Note: the PDK is modified. The flow below ran on IHP SG13G2 with a modified .lib file, in which the cells' delays, pin capacitances and power were randomly rescaled. The results are therefore not those of the original IHP SG13G2. The other PDK files (.lef, .gds, wire RC) are unchanged.

==> src/rtl/digit_scanner.sv <==
// Multiplexed hex display scanner: dwells on each digit, paces an external
// one-hot phase counter via advance, and swaps in new data only at frame wrap.
module digit_scanner #(
    parameter int N     = 4,
    parameter int DWELL = 1000
) (
    input  logic           clk,
    input  logic           reset_n,
    input  logic [N-1:0]   phase,
    output logic           advance,
    input  logic           load_valid,
    output logic           load_ready,
    input  logic [4*N-1:0] load_data,
    input  logic           blank_lz,
    output logic [N-1:0]   an_n,
    output logic [6:0]     seg_n,
    output logic           phase_err
);

    localparam int CW = $clog2(DWELL);
    localparam logic [CW-1:0] LAST = CW'(DWELL - 1);

    logic [CW-1:0]  dwellCnt;
    logic [4*N-1:0] display;
    logic [4*N-1:0] shadow;
    logic           pending;
    logic           armed;
    logic           accept;
    logic           boundary;
    logic           oneHot;
    logic [3:0]     nibble;
    logic           blankSel;
    logic           allZero;

    function automatic logic [6:0] hexSeg(input logic [3:0] v);
        case (v)
            4'h0: hexSeg = 7'b1000000;
            4'h1: hexSeg = 7'b1111001;
            4'h2: hexSeg = 7'b0100100;
            4'h3: hexSeg = 7'b0110000;
            4'h4: hexSeg = 7'b0011001;
            4'h5: hexSeg = 7'b0010010;
            4'h6: hexSeg = 7'b0000010;
            4'h7: hexSeg = 7'b1111000;
            4'h8: hexSeg = 7'b0000000;
            4'h9: hexSeg = 7'b0010000;
            4'hA: hexSeg = 7'b0001000;
            4'hB: hexSeg = 7'b0000011;
            4'hC: hexSeg = 7'b1000110;
            4'hD: hexSeg = 7'b0100001;
            4'hE: hexSeg = 7'b0000110;
            default: hexSeg = 7'b0001110;
        endcase
    endfunction

    assign advance    = (dwellCnt == LAST);
    assign load_ready = ~pending;
    assign accept     = load_valid & load_ready;
    assign boundary   = advance & phase[N-1];
    assign oneHot     = (phase != '0) && ((phase & (phase - 1'b1)) == '0);

    always_ff @(posedge clk or negedge reset_n) begin
        if (!reset_n) begin
            dwellCnt <= '0;
        end else if (advance) begin
            dwellCnt <= '0;
        end else begin
            dwellCnt <= dwellCnt + 1'b1;
        end
    end

    // A load landing exactly on the wrap bypasses the shadow so it is not
    // held back a whole extra frame.
    always_ff @(posedge clk or negedge reset_n) begin
        if (!reset_n) begin
            display <= '0;
            shadow  <= '0;
            pending <= 1'b0;
        end else if (boundary && pending) begin
            display <= shadow;
            pending <= 1'b0;
        end else if (boundary && accept) begin
            display <= load_data;
        end else if (accept) begin
            shadow  <= load_data;
            pending <= 1'b1;
        end
    end

    // Scan from the most significant digit down so allZero covers N-1..k.
    always_comb begin
        nibble   = 4'h0;
        blankSel = 1'b0;
        allZero  = 1'b1;
        for (int k = N - 1; k >= 0; k--) begin
            allZero = allZero & (display[4*k +: 4] == 4'h0);
            if (phase[k]) begin
                nibble   = display[4*k +: 4];
                blankSel = blank_lz && (k != 0) && allZero;
            end
        end
    end

    always_ff @(posedge clk or negedge reset_n) begin
        if (!reset_n) begin
            an_n  <= '1;
            seg_n <= 7'h7F;
        end else if (oneHot) begin
            an_n  <= ~phase;
            seg_n <= blankSel ? 7'h7F : hexSeg(nibble);
        end else begin
            an_n  <= '1;
            seg_n <= 7'h7F;
        end
    end

    // Checking stays disarmed until the phase source has produced one valid
    // one-hot value, so power-up garbage is not reported.
    always_ff @(posedge clk or negedge reset_n) begin
        if (!reset_n) begin
            armed     <= 1'b0;
            phase_err <= 1'b0;
        end else begin
            armed     <= armed | oneHot;
            phase_err <= phase_err | (armed & ~oneHot);
        end
    end

endmodule

==> config.mk <==
export PLATFORM = ihp-sg13g2
export DESIGN_NAME = digit_scanner
export DESIGN_NICKNAME = d
export VERILOG_FILES = /design/src/rtl/digit_scanner.sv
export SDC_FILE = /design/constraint.sdc
export NUM_CORES = 1
export LEC_CHECK = 0
export ABC_AREA = 1
export BUFFER_PORTS_ARGS = -buffer_cell sg13g2_buf_2
export CAP_MARGIN = 20
export CORE_MARGIN = 20
export CORE_UTILIZATION = 45
export DETAILED_ROUTE_END_ITERATION = 6
export LIB_FILES = /design/modified/sg13g2_stdcell_typ_1p20V_25C.lib
export PLACE_DENSITY = 0.75
export SLEW_MARGIN = 20
export SYNTH_ARGS = -nofsm -noshare
export SYNTH_HDL_FRONTEND = slang
export SYNTH_SLANG_ARGS = --single-unit
export TNS_END_PERCENT = 20
==> constraint.sdc <==
create_clock -name clk -period 1.5 [get_ports clk]
set_input_delay 0.3 -clock clk [delete_from_list [all_inputs] [get_ports clk]]
set_output_delay 0.3 -clock clk [all_outputs]
set_load 0.01 [all_outputs]
==> ihp-sg13g2_excerpts/config.mk <==
# From ihp-sg13g2/config.mk (excerpt)
# The design's config.mk overrides what is set with ?=.
export DONT_USE_CELLS += \
sg13g2_lgcp_1 \
sg13g2_sighold \
sg13g2_slgcp_1 \
sg13g2_dfrbp_2
export IO_PLACER_V ?= Metal2
export IO_PLACER_H ?= Metal3
export MIN_ROUTING_LAYER    ?= Metal2
export MAX_ROUTING_LAYER    ?= Metal5
==> ihp-sg13g2_excerpts/tech.lef <==
# From ihp-sg13g2/lef/sg13g2_tech.lef (excerpt)
LAYER Metal2
  TYPE ROUTING ;
  DIRECTION VERTICAL ;
  PITCH 0.48 ;
  WIDTH 0.20 ;
END Metal2
LAYER Metal3
  TYPE ROUTING ;
  DIRECTION HORIZONTAL ;
  PITCH 0.42 ;
  WIDTH 0.20 ;
END Metal3
LAYER Metal4
  TYPE ROUTING ;
  DIRECTION VERTICAL ;
  PITCH 0.48 ;
  WIDTH 0.20 ;
END Metal4
LAYER Metal5
  TYPE ROUTING ;
  DIRECTION HORIZONTAL ;
  PITCH 0.42 ;
  WIDTH 0.20 ;
END Metal5
# From ihp-sg13g2/lef/sg13g2_stdcell.lef (excerpt)
SITE CoreSite
  CLASS CORE ;
  SIZE 0.48 BY 3.78 ;
END CoreSite
==> ihp-sg13g2_excerpts/setRC.tcl <==
# From ihp-sg13g2/setRC.tcl (excerpt)
# Resistance in kohm and capacitance in pF, per um of wire. Final timing uses extracted values instead.
set_layer_rc -layer Metal2 -resistance 2.53519E-03 -capacitance 1.69121E-04
set_layer_rc -layer Metal3 -resistance 1.54329E-03 -capacitance 1.82832E-04
set_layer_rc -layer Metal4 -resistance 6.31424E-04 -capacitance 1.66454E-04
set_layer_rc -layer Metal5 -resistance 6.84051E-04 -capacitance 8.57431E-05
set_wire_rc -signal -resistance 2.07259E-03 -capacitance 1.73072E-04
set_wire_rc -clock -resistance 2.48603E-03 -capacitance 1.44812E-04
==> ihp-sg13g2_excerpts/modified/cells.lib <==
/* modified .lib (not the original values) */
/* An excerpt, not the whole library; the values are the modified ones that the flow read. It holds,
   for a selection of cell families, the type with the most instances after synthesis of the first
   run. It also covers part of the worst setup path after synthesis of the first run. Some of that
   path's arcs have their delay table, with only the index points near the path's slews and loads.
   The other tables are samples, cut to their first index points. Other cells, attributes and tables
   are omitted. */
/* /design/modified/sg13g2_stdcell_typ_1p20V_25C.lib (modified) */
library (sg13g2_stdcell_typ_1p20V_25C) {
  delay_model : table_lookup;
  capacitive_load_unit (1,pf);
  leakage_power_unit : "1pW";
  time_unit : "1ns";
  voltage_unit : "1V";
  nom_voltage : 1.2;
  power_lut_template (POWER_7x7ds1) {
    variable_1 : input_transition_time;
    variable_2 : total_output_net_capacitance;
  }
  lu_table_template (TIMING_DELAY_7x7ds1) {
    variable_1 : input_net_transition;
    variable_2 : total_output_net_capacitance;
  }
  power_lut_template (passive_POWER_7x1ds1) {
    variable_1 : input_transition_time;
  }
  cell (sg13g2_a21oi_1) {
    area : 9.072;
    cell_leakage_power : 60.6728;
    pin (Y) {
      direction : "output";
      function : "!((A1*A2)+B1)";
      timing () {
        related_pin : "A1";
        timing_sense : negative_unate;
        timing_type : combinational;
        cell_rise (TIMING_DELAY_7x7ds1) {
          index_1 ("0.0186, 0.0966, 0.174");
          index_2 ("0.001, 0.0234, 0.039");
          values ( \
            "0.0422192, 0.160833, 0.241862", \
            "0.065383, 0.190046, 0.271457", \
            "0.0780629, 0.214607, 0.297054" \
          );
        }
      }
    }
    pin (A1) {
      direction : "input";
      capacitance : 0.00328517;
    }
    pin (A2) {
      direction : "input";
      capacitance : 0.00332394;
    }
    pin (B1) {
      direction : "input";
      capacitance : 0.00313734;
    }
  }
  cell (sg13g2_buf_4) {
    area : 14.5152;
    cell_leakage_power : 199.039;
    pin (X) {
      direction : "output";
      function : "A";
    }
    pin (A) {
      direction : "input";
      capacitance : 0.003443;
    }
  }
  cell (sg13g2_buf_8) {
    area : 23.5872;
    pin (X) {
      direction : "output";
      function : "A";
      timing () {
        related_pin : "A";
        timing_sense : positive_unate;
        timing_type : combinational;
        cell_fall (TIMING_DELAY_7x7ds1) {
          index_1 ("0.0186, 0.0966");
          index_2 ("0.001, 0.1872");
          values ( \
            "0.0680841, 0.138871", \
            "0.108214, 0.180307" \
          );
        }
      }
    }
    pin (A) {
      direction : "input";
      capacitance : 0.00796618;
    }
  }
  cell (sg13g2_dfrbpq_1) {
    area : 48.9888;
    cell_leakage_power : 500.306;
    pin (Q) {
      direction : "output";
      function : "IQ";
      timing () {
        related_pin : "CLK";
        timing_sense : non_unate;
        timing_type : rising_edge;
        cell_rise (TIMING_DELAY_7x7ds1) {
          index_1 ("0.0186, 0.0966, 0.174");
          index_2 ("0.001, 0.0234, 0.039");
          values ( \
            "0.106292, 0.150658, 0.180113", \
            "0.13184, 0.176597, 0.206131", \
            "0.149295, 0.19397, 0.223496" \
          );
        }
      }
    }
    pin (CLK) {
      direction : "input";
      capacitance : 0.0034898;
      internal_power () {
        rise_power (passive_POWER_7x1ds1) {
          index_1 ("0.0186, 0.0966, 0.174");
          values ( \
            "0.00751182, 0.00724914, 0.00726709" \
          );
        }
      }
    }
    pin (D) {
      direction : "input";
      capacitance : 0.00178872;
    }
    pin (RESET_B) {
      direction : "input";
      capacitance : 0.00640919;
    }
    ff (IQ,IQN) {
      clear : "RESET_B'";
      clocked_on : "CLK";
      next_state : "D";
    }
  }
  cell (sg13g2_inv_1) {
    area : 5.4432;
    cell_leakage_power : 60.4831;
    pin (Y) {
      direction : "output";
      function : "!(A)";
      timing () {
        related_pin : "A";
        timing_sense : negative_unate;
        timing_type : combinational;
        cell_rise (TIMING_DELAY_7x7ds1) {
          index_1 ("0.0186, 0.0966, 0.174");
          index_2 ("0.001, 0.0234");
          values ( \
            "0.0127501, 0.0526361", \
            "0.0246967, 0.078975", \
            "0.0306648, 0.0998386" \
          );
        }
      }
    }
    pin (A) {
      direction : "input";
      capacitance : 0.00237998;
    }
  }
  cell (sg13g2_nand2_1) {
    area : 7.2576;
    cell_leakage_power : 51.1847;
    pin (Y) {
      direction : "output";
      function : "!(A*B)";
      timing () {
        related_pin : "A";
        timing_sense : negative_unate;
        timing_type : combinational;
        cell_rise (TIMING_DELAY_7x7ds1) {
          index_1 ("0.0186, 0.0966");
          index_2 ("0.001, 0.0234");
          values ( \
            "0.0161298, 0.0616708", \
            "0.031031, 0.0919542" \
          );
        }
      }
      internal_power () {
        related_pin : "B";
        rise_power (POWER_7x7ds1) {
          index_1 ("0.0186, 0.0966");
          index_2 ("0.001, 0.0234");
          values ( \
            "0.00117007, 0.00125857", \
            "0.00107857, 0.00117692" \
          );
        }
      }
    }
    pin (A) {
      direction : "input";
      capacitance : 0.00337654;
    }
    pin (B) {
      direction : "input";
      capacitance : 0.0034844;
    }
  }
  cell (sg13g2_nor2_1) {
    area : 7.2576;
    cell_leakage_power : 86.2404;
    pin (Y) {
      direction : "output";
      function : "!(A+B)";
      timing () {
        related_pin : "A";
        timing_sense : negative_unate;
        timing_type : combinational;
        cell_fall (TIMING_DELAY_7x7ds1) {
          index_1 ("0.0186, 0.0966");
          index_2 ("0.001, 0.0234, 0.039");
          values ( \
            "0.0173514, 0.0528951, 0.0767673", \
            "0.0354913, 0.0850404, 0.110693" \
          );
        }
      }
      internal_power () {
        related_pin : "B";
        rise_power (POWER_7x7ds1) {
          index_1 ("0.0186, 0.0966");
          index_2 ("0.001, 0.0234, 0.039");
          values ( \
            "0.0013741, 0.00163111, 0.00163265", \
            "0.00132278, 0.0014753, 0.00149715" \
          );
        }
      }
    }
    pin (A) {
      direction : "input";
      capacitance : 0.00249336;
    }
    pin (B) {
      direction : "input";
      capacitance : 0.00239363;
    }
  }
  cell (sg13g2_nor4_1) {
    area : 10.8864;
    pin (Y) {
      direction : "output";
      function : "!(A+B+C+D)";
      timing () {
        related_pin : "C";
        timing_sense : negative_unate;
        timing_type : combinational;
        cell_rise (TIMING_DELAY_7x7ds1) {
          index_1 ("0.0186, 0.0966");
          index_2 ("0.001, 0.0234, 0.039");
          values ( \
            "0.0673657, 0.251538, 0.378023", \
            "0.0838805, 0.269367, 0.39629" \
          );
        }
      }
    }
    pin (A) {
      direction : "input";
      capacitance : 0.00244913;
    }
    pin (B) {
      direction : "input";
      capacitance : 0.00246246;
    }
    pin (C) {
      direction : "input";
      capacitance : 0.00243731;
    }
    pin (D) {
      direction : "input";
      capacitance : 0.00232272;
    }
  }
  cell (sg13g2_xnor2_1) {
    area : 14.5152;
    cell_leakage_power : 105.174;
    pin (Y) {
      direction : "output";
      function : "!(A^B)";
      timing () {
        related_pin : "A";
        timing_sense : non_unate;
        timing_type : combinational;
        cell_rise (TIMING_DELAY_7x7ds1) {
          index_1 ("0.0186, 0.0966");
          index_2 ("0.001, 0.0234");
          values ( \
            "0.0625555, 0.214377", \
            "0.0942285, 0.25137" \
          );
        }
      }
    }
    pin (A) {
      direction : "input";
      capacitance : 0.00489096;
    }
    pin (B) {
      direction : "input";
      capacitance : 0.00442683;
    }
  }
}
Results with the modified .lib:
# == The excerpt's cells in the synthesized netlist of the first run ==
# synth_cells_by_type
cell,count,area_um2
nand2_1,102,740.3
nor2_1,96,696.7
dfrbpq_1,56,2743.4
inv_1,49,266.7
a21oi_1,19,172.4
buf_4,6,87.1
xnor2_1,4,58.1
buf_8,1,23.6
nor4_1,1,10.9
other types (14),48,468.1
all cells,382,5267.2

# == Cell delays on the worst setup path before layout of the first run ==
# OpenSTA, ideal clock, no wires.
# synth_launch
kind,in2reg
port_arrival_ns,0.3000
# synth_arcs
cell,pins,edges,in_slew_ns,load_cap_pF,cell_delay_ns
buf_8,A->X,fall->fall,0.0000,0.0294,0.0693
inv_1,A->Y,fall->rise,0.0280,0.0085,0.0282
nor2_1,A->Y,rise->fall,0.0273,0.0024,0.0217
nor4_1,C->Y,fall->rise,0.0141,0.0024,0.0784
nor2_1,B->Y,rise->fall,0.0721,0.0161,0.0571
nor2_1,A->Y,fall->rise,0.0462,0.0080,0.0635
nor2b_1,B_N->Y,rise->rise,0.0591,0.0053,0.0791
nor2b_1,B_N->Y,rise->rise,0.0433,0.0018,0.0601
# synth_capture
arrival_ns,0.7573
t_required_ns,1.4205
setup_slack_ns,0.6633

Results with the modified .lib:
==> results of run 1 <==
[synthesized netlist by cell type, types with 2 or more instances]
| master | n |
|---|---|
| a21oi_1 | 19 |
| buf_4 | 6 |
| dfrbpq_1 | 56 |
| inv_1 | 49 |
| nand2_1 | 102 |
| nand2_2 | 2 |
| nand2b_1 | 4 |
| nand3_1 | 3 |
| nor2_1 | 96 |
| nor2_2 | 2 |
| nor2b_1 | 17 |
| nor3_1 | 12 |
| xnor2_1 | 4 |
[report_power, final]
group	internal, mW	total, mW	switching (mW)
Sequential	1.42	1.45	0.0249
Clock	0.184	0.527	0.342
Combinational	0.0693	0.201	0.132
[worst paths after layout]
path / startpoint / end
max reg2reg: dwellCnt[1] / display[7]
min: dwellCnt[0] / dwellCnt[0]
min reg2reg: dwellCnt[0] / dwellCnt[0]
min in group asynchronous: reset_n / display[3]
max in group asynchronous: reset_n / shadow[0]
max: dwellCnt[1] / advance
[per-layer routing]
metal   GRT usage  vias to the layer above  part of all wire
Metal1          -                     1328                 -
Metal5          0                        -                 0
Metal4          0                        0             0.015
Metal2     0.1401                     1059              0.53
Metal3    0.09154                       27              0.45
[logic make-up after synthesis]
logic type / count (synthesis) / share of synthesized area
XOR/XNOR: 4 / 0.01102
AO/OA/AOI/OAI: 20 / 0.03514
flip-flops: 56 / 0.5208
buffers and inverters: 59 / 0.07613
AND/OR/NAND/NOR: 243 / 0.3569
[sequential cells by signal, summed over array words and instances, names as in the netlist]
| register | flops |
|---|---|
| shadow | 16 |
| pending | 1 |
| dwellCnt | 10 |
| armed | 1 |
| seg_n | 7 |
| phase_err | 1 |
| an_n | 4 |
| display | 16 |
[per-stage QoR]
| stage | std cells | instance area (sq um) | hold slack (ps) | power, mW |
|---|---|---|---|---|
| floorplan | 382 | 5267 | 164.6 | 1.575 |
| global placement | 437 | 5683 | 170.3 | 1.661 |
| detailed placement | 437 | 5683 | 173.9 | 1.673 |
| CTS | 446 | 5813 | 171.6 | 2.202 |
| global route | 446 | 5813 | 162.2 | 2.274 |
| finish | 446 | 5813 | 182.9 | 2.176 |
[layout make-up]
cell class,instances,area (sq um),area share
timing repair buffer,64,542.5,0.09332
clock buffer,9,130.6,0.02247
inverter,50,274.0,0.04713
multi-input combinational,267,2123,0.3652
sequential,56,2743,0.4719
==> results.json, run 1 <==
{
  "cts_made_buffers": 9,
  "max_freq_mhz": 917.0,
  "fin_crit_ps": 1090,
  "overflow": 0,
  "dpl.hpwl_um": 6964,
  "cts_resized": 0,
  "wl_per_cell_um": 19.39,
  "status": "complete, no violations",
  "cts_max_level": 3,
  "cts_tree": "done",
  "rsz0062_at_grt": "no",
  "crit_path_start_kind": "flop",
  "p_leak_nw": 202.6,
  "cp_slowest_cell": "dfrbpq_1",
  "layout-drive-gt1-share": 0.1278,
  "hold_buffers": 0,
  "wl_metal3_um": 3901,
  "yosysWarnings": 1,
  "place.gp.congestion": 0.4959,
  "metal4_wirelength_um": 133,
  "drt_wl_total_um": 8648,
  "setup_tns_ps": 0,
  "io_pins": 38,
  "grt_usage": 0.05647,
  "die_height_um": 148.2,
  "ff2ff_setup_slack_ps": 610,
  "area_growth_pct": 10.37,
  "syn_avg_cell_area_sq_um": 13.79,
  "crit_family": "buffers and inverters",
  "synth-seq-cells": 56,
  "worst-setup-path-type": "flop to output pin",
  "finClkSkew_ps": 5.249,
  "synth_fp_nets": 406,
  "fp.dieW_um": 148.2,
  "final_cell_mix": "nand2_1 (102), nor2_1 (96), dfrbpq_1 (56), inv_1 (49), buf_2 (39)",
  "cp_max_fo": 7,
  "dieArea_sq_mm": 0.02196,
  "endpoint_kind": "output pin",
  "hold_viol": 0,
  "cp.depth": 7,
  "reg2reg_depth": 11,
  "clk_pin_slew_ps": 60,
  "final_util": 0.5274,
  "synthCells": 382,
  "maxCapViolCount": 0,
  "drt_iter0_markers": 154,
  "dp_slack_ps": 422.4,
  "drv_fanout": 0,
  "ys.flop_type": "dfrbpq_1",
  "cpPeakStageDelay_ps": 140,
  "syn_area_sq_mm": 0.005267,
  "drc": 0,
  "cts_setup_buffers": 0,
  "core_sq_mm": 0.01102,
  "worst_slew_pin_slew_ps": 289.6,
  "critPathBufInv": 3,
  "num_rows": 27,
  "setup_slack_ps": 409.5,
  "cts_max_path_buffers": 2,
  "fill_cells": 669,
  "cp.required_ps": 1200,
  "diodes": 0,
  "dr.pass1.iters": 4,
  "hold_path_class": "flop to flop",
  "vias_per_cell": 5.413,
  "crit_path_frequent_cell": "inv_1",
  "clock_latency_ps": 260,
  "taps": 0,
  "fin_nets": 472,
  "grt_pass1_vias": 2439,
  "yosysTopAreaCell": "dfrbpq_1",
  "wl_metal2_um": 4612,
  "initial_core_util": 0.4779,
  "ir_drop_mv": 5.540,
  "relSlewSlack": 0.8845,
  "portBuffers": 37,
  "finalMaxSlewViolations": 0,
  "ys_seq_area_frac": 0.5208,
  "grt_pass1_wl_um": 14020,
  "fin_crit_sh": 0.7270,
  "cts.sinks": 56,
  "layout_commonest_cell": "nand2_1",
  "route.vias.total": 2414,
  "synth_top_area_frac": 0.5208,
  "antenna_found_initial": 0,
  "power.density_mw_per_mm2": 374.4,
  "cts_root_buf": "buf_4",
  "grt_max_degree": 9,
  "antenna_left": 0,
  "yosysUniqueCellTypes": 23,
  "setup_viol": 0,
  "ys_top_cells_by_area": "dfrbpq_1 (52%), nand2_1 (14%), nor2_1 (13%)",
  "critical_path.cell_chain": "nand2_2 -> nor2b_2 -> inv_1 -> nor2_2 -> nand2_1 -> inv_1 -> buf_2",
  "arrival_ps": 790,
  "hold_path_depth": 1
}
No activity file was read; power rests on OpenSTA's default activity.
==> run 2: changes to the inputs <==
==> constraint.sdc (replaced) <==
create_clock -name clk -period 1.15 [get_ports clk]
set_input_delay 0.23 -clock clk [delete_from_list [all_inputs] [get_ports clk]]
set_output_delay 0.23 -clock clk [all_outputs]
set_load 0.01 [all_outputs]
Results with the modified .lib:
==> run 2 against run 1 <==
Largest power group unchanged. Core utilization rose by 0.49 points. First-iteration DRC count fell by 32%. Critical path type unchanged. Global-route usage fell by 0.26 points. Routed wire length fell by 5.1%. Critical path depth fell by 2. Critical endpoint unchanged.
==> results.json, run 2 (synthesis gave the netlist of run 1 again) <==
{
  "antenna_found_initial": 0,
  "drt_iter0_markers": 105,
  "finalMaxSlewViolations": 0,
  "die_height_um": 148.2,
  "status": "complete, no violations",
  "hold_viol": 0,
  "finClkSkew_ps": 7.829,
  "setup_viol": 0,
  "cpPeakStageDelay_ps": 150,
  "setup_slack_ps": 118.6,
  "max_freq_mhz": 969.6,
  "layout-drive-gt1-share": 0.1413,
  "fp.dieW_um": 148.2,
  "ir_drop_mv": 4.803,
  "multi_input_area_sq_mm": 0.002123,
  "p_int_mw": 2.190,
  "dpl.hpwl_um": 6569,
  "fin_nets": 472,
  "critical_path.cell_chain": "nand2_1 -> nor4_2 -> nand2_1 -> inv_1 -> buf_2",
  "p_seq_frac": 0.669,
  "hold_path_class": "input pin to flop",
  "taps": 0,
  "layout_commonest_cell": "nand2_1",
  "crit_path_frequent_cell": "nand2_1",
  "fill_cells": 651,
  "arrival_ps": 800,
  "switching_share": 0.2255,
  "num_rows": 27,
  "vias_per_cell": 5.298,
  "pwr-share-clk": 0.239,
  "initial_core_util": 0.4779,
  "diodes": 0,
  "clock_latency_ps": 260,
  "cts_resized": 0,
  "final_cell_mix": "nand2_1 (102), nor2_1 (96), dfrbpq_1 (56), inv_1 (49), buf_2 (42)",
  "p_leak_nw": 203.7,
  "core_sq_mm": 0.01102,
  "fin_crit_ps": 1031,
  "register_area_sq_mm": 0.002743,
  "power_switching_mw": 0.6378,
  "overflow": 0,
  "power_frac_comb": 0.092,
  "worst-setup-path-type": "flop to output pin",
  "setup_tns_ps": 0,
  "maxCapViolCount": 0,
  "rsz0062_at_grt": "no",
  "fin_crit_sh": 0.8969,
  "io_pins": 38,
  "cts_setup_buffers": 0,
  "hold_slack_ps": 116.4,
  "clk_pin_slew_ps": 60,
  "wl_per_cell_um": 18.39,
  "route.vias.total": 2363,
  "drv_fanout": 0,
  "cts_made_buffers": 9,
  "portBuffers": 37,
  "dr.pass1.iters": 4,
  "worst_slew_pin_slew_ps": 183.0,
  "grt_usage": 0.05385,
  "dp_slack_ps": 174.3,
  "crit_family": "simple AND/OR/NAND/NOR gates",
  "grt_pass1_wl_um": 13410,
  "critPathBufInv": 2,
  "cp_slowest_cell": "dfrbpq_1",
  "area_growth_pct": 11.40,
  "cts.sinks": 56,
  "hold_buffers": 0,
  "drt_wl_total_um": 8203,
  "place.gp.congestion": 0.4958,
  "grt_max_degree": 9,
  "cp_max_fo": 7,
  "endpoint_kind": "output pin",
  "cts_max_path_buffers": 2,
  "cts_tree": "done",
  "drc": 0,
  "antenna_left": 0,
  "grt_pass1_vias": 2374,
  "cts_root_buf": "buf_4",
  "cp.required_ps": 920,
  "relSlewSlack": 0.9270,
  "power.density_mw_per_mm2": 482.0,
  "cts_max_level": 3,
  "reg.largest.list": "display: 16 flops, shadow: 16 flops, dwellCnt: 10 flops",
  "crit_path_start_kind": "flop",
  "dieArea_sq_mm": 0.02196
}
run 2: through the flow:
| stage | std cells | power, mW | instance area, sq um | util |
|---|---|---|---|---|
| 2_1_floorplan | 382 | 2.055 | 5267 | - |
| 3_3_place_gp | 437 | 2.170 | 5737 | 0.5205 |
| 3_5_place_dp | 437 | 2.181 | 5737 | 0.5205 |
| 4_1_cts | 446 | 2.859 | 5868 | 0.5323 |
| 5_1_grt | 446 | 2.958 | 5868 | 0.5323 |
| 6_report | 446 | 2.828 | 5868 | 0.5323 |
run 2: power groups by stage:
stage / Combinational, mW / Clock, mW / Sequential, mW
2_1_floorplan: 0.147 / 0 / 1.91
3_3_place_gp: 0.253 / 0 / 1.92
3_5_place_dp: 0.262 / 0 / 1.92
4_1_cts: 0.263 / 0.705 / 1.89
5_1_grt: 0.300 / 0.762 / 1.90
6_report: 0.260 / 0.677 / 1.89
run 2: final cells by class:
type	instances	area share
clock buffer	9	0.02226
sequential	56	0.4675
timing repair buffer	64	0.1017
inverter	50	0.04669
multi-input combinational	267	0.3618
run 2: per-layer routing:
layer	vias up	global-route usage	wire length (um)
Metal1	1323	-	-
Metal2	1022	0.1261	4320
Metal3	18	0.09299	3818
Metal4	0	0	63
Metal5	-	0	0
run 2: worst paths after layout:
path / start / to / slack, ps / cells after the start
min reg2reg: dwellCnt[0] / dwellCnt[0] / 180 / 1
min: phase[3] / an_n[0] / 120 / 2
max reg2reg: dwellCnt[5] / display[7] / 260 / 9
max in group asynchronous: reset_n / seg_n[1] / 620 / 3
min in group asynchronous: reset_n / shadow[9] / 200 / 1
max: dwellCnt[5] / advance / 120 / 5
==> run 3: changes to the inputs <==
--- a/config.mk
+++ b/config.mk
@@ -8,7 +8,7 @@
 export ABC_AREA = 1
 export BUFFER_PORTS_ARGS = -buffer_cell sg13g2_buf_2
 export CAP_MARGIN = 20
-export CORE_MARGIN = 20
+export CORE_MARGIN = 24
 export CORE_UTILIZATION = 45
 export DETAILED_ROUTE_END_ITERATION = 6
 export LIB_FILES = /design/modified/sg13g2_stdcell_typ_1p20V_25C.lib
Results with the modified .lib:
==> run 3 against run 2 <==
Fmax rose by 0.31%. Final cell count did not move. Total power fell by 0.20%. Core utilization fell by 0.25 points. Global-route usage fell by 0.41 points.
==> results.json, run 3 (synthesis gave the netlist of run 1 again) <==
{
  "status": "complete, no violations",
  "final_cell_mix": "nand2_1 (102), nor2_1 (96), dfrbpq_1 (56), inv_1 (49), buf_2 (40)",
  "arrival_ps": 800,
  "die_height_um": 156.2,
  "drc": 0,
  "design_area_sq_mm": 0.005841,
  "wl_per_cell_um": 18.71,
  "drt_wl_total_um": 8344,
  "io_pins": 38,
  "clk_pin_slew_ps": 60,
  "finalMaxSlewViolations": 0,
  "dr.pass1.iters": 4,
  "fill_cells": 665,
  "cts_max_level": 3,
  "antenna_left": 0,
  "num_rows": 27,
  "core_sq_mm": 0.01102,
  "reg2reg_depth": 9,
  "placed_cell_area_sq_mm": 0.005710,
  "clock_latency_ps": 260,
  "cts_root_buf": "buf_4",
  "cts_tree": "done",
  "rsz0062_at_grt": "no",
  "grt_pass1_vias": 2534,
  "antenna_found_initial": 0,
  "taps": 0,
  "setup_viol": 0,
  "reg2reg_from": "dwellCnt[5]",
  "reg.largest.list": "display: 16 flops, shadow: 16 flops, dwellCnt: 10 flops",
  "grt_max_degree": 9,
  "cts.sinks": 56,
  "diodes": 0,
  "worst-setup-path-type": "flop to output pin",
  "route.vias.total": 2333,
  "relSlewSlack": 0.8866,
  "cts_setup_buffers": 0,
  "finClkSkew_ps": 9.837,
  "layout_commonest_cell": "nand2_1",
  "hold_path_class": "input pin to flop",
  "hold_viol": 0,
  "initial_core_util": 0.4779,
  "crit_path_start": "dwellCnt[5]",
  "maxCapViolCount": 0,
  "dieArea_sq_mm": 0.02440,
  "dpl.hpwl_um": 6828,
  "hold_path_depth": 3,
  "fp.dieW_um": 156.2,
  "drv_fanout": 0,
  "endpoint_kind": "output pin",
  "cp.required_ps": 920,
  "cts_resized": 0,
  "drt_iter0_markers": 104,
  "fin_crit_sh": 0.8941,
  "fin_nets": 472,
  "p_leak_nw": 202.7,
  "fin_crit_ps": 1028,
  "worst_slew_pin_slew_ps": 284.4,
  "min_from": "load_data[0]",
  "vias_per_cell": 5.231,
  "crit_path_start_kind": "flop",
  "cts_made_buffers": 9,
  "area_growth_pct": 10.89,
  "layout-drive-gt1-share": 0.1323,
  "portBuffers": 37,
  "final_util": 0.5299,
  "max_freq_mhz": 972.6,
  "ir_drop_mv": 7.663,
  "setup_tns_ps": 0,
  "hold_buffers": 0,
  "cp_max_fo": 7,
  "place.gp.congestion": 0.5214,
  "cts_max_path_buffers": 2,
  "grt_pass1_wl_um": 13990,
  "grt_usage": 0.04975,
  "power.density_mw_per_mm2": 483.2,
  "overflow": 0
}
[run 3: changes by cell type in the layout (fill, tap and decap cells not counted)]
| cell | change |
|---|---|
| buf_2 | -2 |
| buf_8 | -1 |
| buf_4 | -1 |
| buf_1 | +4 |
[run 3: worst paths after layout]
check | slack [ps] | endpoint
min in group asynchronous | 280 | an_n[3]
min | 120 | shadow[0]
max | 120 | advance
max reg2reg | 240 | shadow[6]
max in group asynchronous | 650 | shadow[14]
min reg2reg | 180 | dwellCnt[0]
[run 3: report_power, final]
part | switching (mW) | internal, mW
sequential | 0.0341 | 1.86
combinational | 0.169 | 0.0913
clock | 0.431 | 0.240
total | 0.634 | 2.19
[run 3: stage by stage]
stage / std cells / hold WS (ps) / total power [mW] / setup WS [ps]
floorplan: 382 / 164.6 / 2.055 / 383.3
global placement: 437 / 169.7 / 2.169 / 194.1
detailed placement: 437 / 171.5 / 2.180 / 186.4
CTS: 446 / 103.2 / 2.854 / 83.38
global route: 446 / 98.68 / 2.959 / 18.05
finish: 446 / 118.9 / 2.822 / 121.8
[run 3: per-layer routing]
layer,up-vias,wire length [um],part of all wire,GRT usage
Metal1,1317,-,-,-
Metal2,987,4379,0.52,0.1192
Metal3,29,3882,0.47,0.08341
Metal4,0,81,0.0097,0
Metal5,-,0,0,0
[run 3: worst max-delay path, cell delays in order (launching register included)]
cell	delay, ps
dfrbpq_1	150
nand2_1	60
nor4_2	100
nand2_1	60
inv_1	70
buf_2	110
[run 3: final cells by class]
type | instances | area, sq um | area share
multi-input cells | 267 | 2123 | 0.3635
clock buffers | 9 | 130.6 | 0.02237
inverters | 50 | 274.0 | 0.04691
repair buffers | 64 | 569.7 | 0.09755
flip-flops and latches | 56 | 2743 | 0.4697
